===== src/rtl/can_err_ovld_tx.sv =====
// CAN error/overload frame transmitter.
// Advanced once per bit time on the sample-point strobe SP. Drives the error or
// overload flag, waits for other nodes' superposed flags to end, checks the
// recessive delimiter and then supervises intermission. An overload may chain
// from intermission, up to MAX_OVLD frames back to back.
module can_err_ovld_tx #(
  parameter int FLAG_LEN  = 6,
  parameter int DELIM_LEN = 8,
  parameter int INTER_LEN = 3,
  parameter int DOM_LIMIT = 14,
  parameter int DOM_STEP  = 8,
  parameter int MAX_OVLD  = 2
) (
  input  logic SP,
  input  logic reset,
  input  logic RX,
  input  logic ERR_REQ,
  input  logic OVLD_REQ,
  input  logic ERROR_PASSIVE,
  output logic TX,
  output logic BUSY,
  output logic FRAME_TYPE,
  output logic DONE,
  output logic DOM_ERR,
  output logic FORM_ERR,
  output logic SOF_DET
);

  localparam int CNT_MAX = (FLAG_LEN > DELIM_LEN)
                         ? ((FLAG_LEN > INTER_LEN) ? FLAG_LEN : INTER_LEN)
                         : ((DELIM_LEN > INTER_LEN) ? DELIM_LEN : INTER_LEN);
  localparam int CNT_W  = $clog2(CNT_MAX + 1);
  localparam int DOM_W  = $clog2(DOM_LIMIT + 1);
  localparam int STEP_W = $clog2(DOM_STEP + 1);
  localparam int OVLD_W = $clog2(MAX_OVLD + 1);

  localparam logic [CNT_W-1:0]  CNT_ONE    = CNT_W'(1);
  localparam logic [CNT_W-1:0]  FLAG_N     = CNT_W'(FLAG_LEN);
  localparam logic [CNT_W-1:0]  DELIM_LAST = CNT_W'(DELIM_LEN - 1);
  localparam logic [CNT_W-1:0]  INTER_LAST = CNT_W'(INTER_LEN - 1);
  localparam logic [DOM_W-1:0]  DOM_N      = DOM_W'(DOM_LIMIT);
  localparam logic [DOM_W-1:0]  DOM_LAST   = DOM_W'(DOM_LIMIT - 1);
  localparam logic [STEP_W-1:0] STEP_LAST  = STEP_W'(DOM_STEP - 1);
  localparam logic [OVLD_W-1:0] OVLD_N     = OVLD_W'(MAX_OVLD);

  typedef enum logic [2:0] {
    IDLE     = 3'd0,
    FLAG     = 3'd1,
    WAIT_REC = 3'd2,
    DELIM    = 3'd3,
    INTER    = 3'd4
  } state_t;

  state_t             state;
  logic [CNT_W-1:0]   cnt;       // flag bits / passive run / delimiter / intermission bit
  logic               passive;   // current flag is a passive (recessive) error flag
  logic               last_rx;   // previous RX sample, for the passive equal-bit run
  logic [DOM_W-1:0]   dom_cnt;   // dominant bits after the flag, saturates at DOM_LIMIT
  logic [STEP_W-1:0]  step_cnt;  // dominant bits since the last DOM_ERR beyond the limit
  logic [OVLD_W-1:0]  ovld_cnt;  // overload frames in the current chain
  logic [CNT_W-1:0]   run_next;

  // Length of the run of equal RX samples including this one (passive flag).
  always_comb begin
    run_next = CNT_ONE;
    if (cnt != '0 && RX == last_rx) run_next = cnt + CNT_ONE;
  end

  // Frame sequencer with registered bus drive, status and event pulses.
  always_ff @(posedge SP or posedge reset) begin
    if (reset) begin
      state      <= IDLE;
      cnt        <= '0;
      passive    <= 1'b0;
      last_rx    <= 1'b1;
      dom_cnt    <= '0;
      step_cnt   <= '0;
      ovld_cnt   <= '0;
      TX         <= 1'b1;
      BUSY       <= 1'b0;
      FRAME_TYPE <= 1'b0;
      DONE       <= 1'b0;
      DOM_ERR    <= 1'b0;
      FORM_ERR   <= 1'b0;
      SOF_DET    <= 1'b0;
    end else begin
      DONE     <= 1'b0;
      DOM_ERR  <= 1'b0;
      FORM_ERR <= 1'b0;
      SOF_DET  <= 1'b0;
      unique case (state)
        IDLE: begin
          TX   <= 1'b1;
          BUSY <= 1'b0;
          if (ERR_REQ) begin
            state      <= FLAG;
            BUSY       <= 1'b1;
            FRAME_TYPE <= 1'b0;
            ovld_cnt   <= '0;
            passive    <= ERROR_PASSIVE;
            TX         <= ERROR_PASSIVE;
            cnt        <= ERROR_PASSIVE ? '0 : CNT_ONE;
          end else if (OVLD_REQ && ovld_cnt < OVLD_N) begin
            state      <= FLAG;
            BUSY       <= 1'b1;
            FRAME_TYPE <= 1'b1;
            ovld_cnt   <= ovld_cnt + 1'b1;
            passive    <= 1'b0;
            TX         <= 1'b0;
            cnt        <= CNT_ONE;
          end
        end
        FLAG: begin
          if (passive) begin
            // Passive flag ends after FLAG_LEN equal consecutive bus samples.
            last_rx <= RX;
            if (run_next == FLAG_N) begin
              state    <= WAIT_REC;
              cnt      <= '0;
              dom_cnt  <= '0;
              step_cnt <= '0;
            end else begin
              cnt <= run_next;
            end
          end else if (cnt == FLAG_N) begin
            TX       <= 1'b1;
            state    <= WAIT_REC;
            cnt      <= '0;
            dom_cnt  <= '0;
            step_cnt <= '0;
          end else begin
            cnt <= cnt + CNT_ONE;
          end
        end
        WAIT_REC: begin
          TX <= 1'b1;
          if (!RX) begin
            // Count up to the limit, then keep the cadence on a separate step counter.
            if (dom_cnt != DOM_N) begin
              dom_cnt <= dom_cnt + 1'b1;
              if (dom_cnt == DOM_LAST) DOM_ERR <= 1'b1;
            end else if (step_cnt == STEP_LAST) begin
              step_cnt <= '0;
              DOM_ERR  <= 1'b1;
            end else begin
              step_cnt <= step_cnt + 1'b1;
            end
          end else begin
            state <= DELIM;
            cnt   <= CNT_ONE;
          end
        end
        DELIM: begin
          TX <= 1'b1;
          if (RX) begin
            if (cnt == DELIM_LAST) begin
              state <= INTER;
              cnt   <= '0;
            end else begin
              cnt <= cnt + CNT_ONE;
            end
          end else begin
            // Dominant bit in the delimiter restarts as a fresh error frame.
            FORM_ERR   <= 1'b1;
            state      <= FLAG;
            FRAME_TYPE <= 1'b0;
            ovld_cnt   <= '0;
            passive    <= ERROR_PASSIVE;
            TX         <= ERROR_PASSIVE;
            cnt        <= ERROR_PASSIVE ? '0 : CNT_ONE;
          end
        end
        INTER: begin
          TX <= 1'b1;
          if (cnt == INTER_LAST) begin
            DONE     <= 1'b1;
            SOF_DET  <= ~RX;
            state    <= IDLE;
            BUSY     <= 1'b0;
            ovld_cnt <= '0;
            cnt      <= '0;
          end else if ((!RX || OVLD_REQ) && ovld_cnt < OVLD_N) begin
            state      <= FLAG;
            FRAME_TYPE <= 1'b1;
            ovld_cnt   <= ovld_cnt + 1'b1;
            passive    <= 1'b0;
            TX         <= 1'b0;
            cnt        <= CNT_ONE;
          end else begin
            cnt <= cnt + CNT_ONE;
          end
        end
        default: begin
          state <= IDLE;
          TX    <= 1'b1;
          BUSY  <= 1'b0;
        end
      endcase
    end
  end

endmodule


===== config.mk =====
export PLATFORM = ihp-sg13g2
export DESIGN_NAME = can_err_ovld_tx
export DESIGN_NICKNAME = d
export VERILOG_FILES = /design/src/rtl/can_err_ovld_tx.sv
export SDC_FILE = /design/constraint.sdc
export NUM_CORES = 1
export LEC_CHECK = 0
export ABC_CLOCK_PERIOD_IN_PS = 2430
export BUFFER_PORTS_ARGS = -buffer_cell sg13g2_buf_2
export CAP_MARGIN = 20
export CORE_ASPECT_RATIO = 0.8
export CORE_UTILIZATION = 55
export CTS_CLUSTER_DIAMETER = 200
export DETAILED_ROUTE_END_ITERATION = 8
export GPL_ROUTABILITY_DRIVEN = 1
export PLACE_DENSITY = 0.8
export SYNTH_ARGS = -nofsm -noshare
export SYNTH_HDL_FRONTEND = slang
export SYNTH_SLANG_ARGS = --single-unit

===== constraint.sdc =====
create_clock -name SP -period 2.43 [get_ports SP]
set_input_delay 0.3645 -clock SP [delete_from_list [all_inputs] [get_ports SP]]
set_output_delay 0.3645 -clock SP [all_outputs]
set_load 0.05 [all_outputs]

==> impl_metrics.json <==
{
  "status": "finished clean",
  "final_cell_count_no_fill": 229,
  "via_per_inst": 6.611,
  "metal4_usage": 0,
  "grt_util_metal3": 0.1033,
  "power.combinational.fraction": 0.404,
  "finalNetCount": 235,
  "globalRouteTotalUtil": 0.06267,
  "clock_tree_from_tritoncts": "done",
  "swShare": 0.3496,
  "post_cts_hold_buffer_count": 0,
  "timing_worst_setup_path_type": "flip-flop to flip-flop",
  "worst_clock_skew_ns": 0.001765,
  "routedWlPerCell_um": 22.58,
  "worst_hold_startpoint": "step_cnt[3]",
  "cap_violations": 0,
  "actual_slew_at_the_worst_max_slew_pin_ns": 0.2836,
  "grt.busiest_layer": "Metal2",
  "cts_buffer_depth": 2,
  "yosys.area.top_type": "dfrbpq_1",
  "post_route_cells_drive_above_1_share": 0.1004,
  "drv_fanout": 0,
  "timing.critical_path.from_type": "flip-flop",
  "finalWeightedCongestion": 0.4536,
  "antenna_left": 0,
  "antenna_cells_inserted": 0,
  "crit_path_max_incr_delay_ns": 0.27,
  "numPlacedInstances": 222,
  "core_region_area_mm2": 0.005305,
  "syn_inst": 210,
  "violation_count_after_the_first_detailed_routing_iteration": 181,
  "clk-insertion-delay-late_ns": 0.19,
  "grt_start_max_net_pins": 9,
  "syn2layout_area_growth_pct": 4.077,
  "worst_setup_hold_path_clk_slew_ns": 0.05,
  "regToRegStartpoint": "state[1]",
  "metal2_usage": 0.1531,
  "worst_path_slowest_cell": "nand3_1",
  "layout_worst_path_cycle_share": 0.6037,
  "tritoncts_num_sinks": 26,
  "max_freq_mhz": 681.6,
  "power.clock.fraction": 0.100,
  "final-max-slew-violation-count": 0,
  "crit_arrival_ns": 1.53,
  "dp.final_hpwl_mm": 3.964,
  "worst-endpoint-required_ns": 2.49,
  "crit_path_start": "state[1]",
  "seq_total_area_yosys": 0.4209,
  "num_vias": 1514,
  "critPathMostFrequentCell": "o21ai_1",
  "power_per_cell_area_mw_per_mm2": 529.2,
  "slew_headroom": 0.8869,
  "finalWirelength_mm": 5.170,
  "sequentialPowerShare": 0.496,
  "number_of_buffers_added_by_the_clock_tree_synthesis_step": 5,
  "synth_commonest_cells": "o21ai_1 (30), dfrbpq_1 (26), nor2_1 (18)",
  "yosys_register_bits": 26,
  "design.portCount": 13,
  "number_of_unique_standard_cell_types_used_by_synthesis": 32,
  "finalHoldViolCount": 0,
  "endpoint_kind": "flip-flop",
  "count_of_cells_resized_by_post_cts_repair": 0,
  "p_leak_nw": 148.0,
  "ys_top_cells_by_area": "dfrbpq_1 (42%), o21ai_1 (9.0%), a21oi_1 (5.1%)",
  "synthDominantCellAreaShare": 0.4209,
  "setup_total_negative_slack_ns": 0,
  "antenna_violations_before_repair": 0,
  "io_buffers": 12,
  "first_global_vias": 1506,
  "start_util": 0.5705,
  "critPathTopFamily": "simple AND/OR/NAND/NOR gates",
  "die_y_um": 101.4,
  "die_x_um": 117.9,
  "hp-class": "flip-flop to flip-flop",
  "timing.final.crit_period_ns": 1.467,
  "avgSynthCellArea_um2": 14.41,
  "detail_route.drc_violations": 0,
  "dr.pass1.iters": 4,
  "post-cts-setup-buffers": 0,
  "unrepaired_setup_endpoints_after_global_routing": "false",
  "p_switching_mw": 0.5828,
  "cp.buffers_inverters": 1,
  "syn_area_mm2": 0.003026,
  "power_report.internal_total_mw": 1.084,
  "h_tree_level_count": 2,
  "synth-warning-count": 1,
  "clock_tree.root_cell": "buf_4",
  "worstPathMaxFanout": 8,
  "post-synth-top-count-cell": "o21ai_1",
  "taps": 0,
  "vdd_drop_max_mv": 3.726,
  "final_report_setup_violation_count": 0,
  "num_rows": 17,
  "dominantRegCellSynth": "dfrbpq_1",
  "cell_by_cell_trace_of_the_critical_path": "buf_1 -> nand2_1 -> o21ai_1 -> nand3_1 -> o21ai_1 -> o21ai_1",
  "dieArea_mm2": 0.01195,
  "grt.overflow.total": 0,
  "synthesis.nets": 216,
  "grt_first_pass_wirelength_mm": 8.582
}
==> per-layer routing <==
| metal | share of wire | wire length (µm) |
|---|---|---|
| Metal4 | 0.040 | 209 |
| Metal3 | 0.47 | 2411 |
| Metal2 | 0.49 | 2524 |
| Metal5 | 0.0050 | 26 |
==> flip-flops by register name (all words and copies together) (netlist names), 2 cells and up <==
name	count
ovld_cnt	2
cnt	4
state	3
step_cnt	4
dom_cnt	4
==> worst reg2reg max path, stage by stage, from the launching register on <==
cell and delay, ns:
dfrbpq_1 0.22, buf_1 0.19, nand2_1 0.26, o21ai_1 0.16
nand3_1 0.27, o21ai_1 0.16, o21ai_1 0.09
==> path summary, 6_finish.rpt <==
kind | end | slack [ns] | cells after the start
setup reg to reg | step_cnt[2] | 0.96 | 6
setup / recovery | step_cnt[2] | 0.96 | 6
hold reg to reg | step_cnt[3] | 0.28 | 1
max in group asynchronous | cnt[3] | 1.44 | 4
min in group asynchronous | step_cnt[0] | 0.44 | 2
hold / removal | step_cnt[3] | 0.28 | 1
==> cells in the final DEF (no fill, tap or decap), drive strengths merged, types with 5 or more instances in the layout <==
| master | instances |
|---|---|
| o21ai | 30 |
| nor4 | 5 |
| buf | 26 |
| nor2b | 10 |
| nor3 | 10 |
| nand4 | 5 |
| a22oi | 6 |
| nand3 | 5 |
| nor2 | 20 |
| and2 | 5 |
| nand2 | 17 |
| a21oi | 17 |
| dfrbpq | 26 |
| nand2b | 8 |
| inv | 17 |
==> through the flow <==
step / instance area (µm²) / setup WS (ns) / hold slack, ns / utilization / total power, mW
floorplan: 3026 / 1.188 / 0.2571 / - / 1.399
global placement: 3066 / 0.9805 / 0.2668 / 0.5780 / 1.493
detailed placement: 3066 / 0.9288 / 0.2679 / 0.5780 / 1.495
CTS: 3150 / 0.9877 / 0.2814 / 0.5937 / 1.665
global route: 3150 / 0.8516 / 0.2916 / 0.5937 / 1.782
finish: 3150 / 0.9630 / 0.2799 / 0.5937 / 1.667
==> layout make-up <==
cell class              count  area, µm²
fillers                   292       2156
inverters                  15      83.46
flip-flops and latches     26       1274
clock buffers               5      72.58
repair buffers             21      174.2
multi-input cells         160       1535
clock inverters             2      10.89
==> kinds of logic (layout without fill, tap and decap cells) <==
group | after synthesis | after routing | share of synthesized area
DFF | 26 | 26 | 0.4209
and+or+nand+nor | 95 | 95 | 0.2848
xor gates and xnor gates | 1 | 1 | 0.004797
buffers and inverters | 24 | 43 | 0.07195
AOI/OAI and AO/OA | 60 | 60 | 0.1936
muxes | 4 | 4 | 0.02398
==> power groups by stage <==
stage | combinational, mW | sequential (mW) | clock [mW]
finish | 0.674 | 0.827 | 0.166
global route | 0.751 | 0.840 | 0.190
CTS | 0.665 | 0.826 | 0.174
detailed placement | 0.659 | 0.837 | 0
global placement | 0.660 | 0.833 | 0
floorplan | 0.556 | 0.843 | 0
Note: power is estimated with default switching activity, not from simulation.
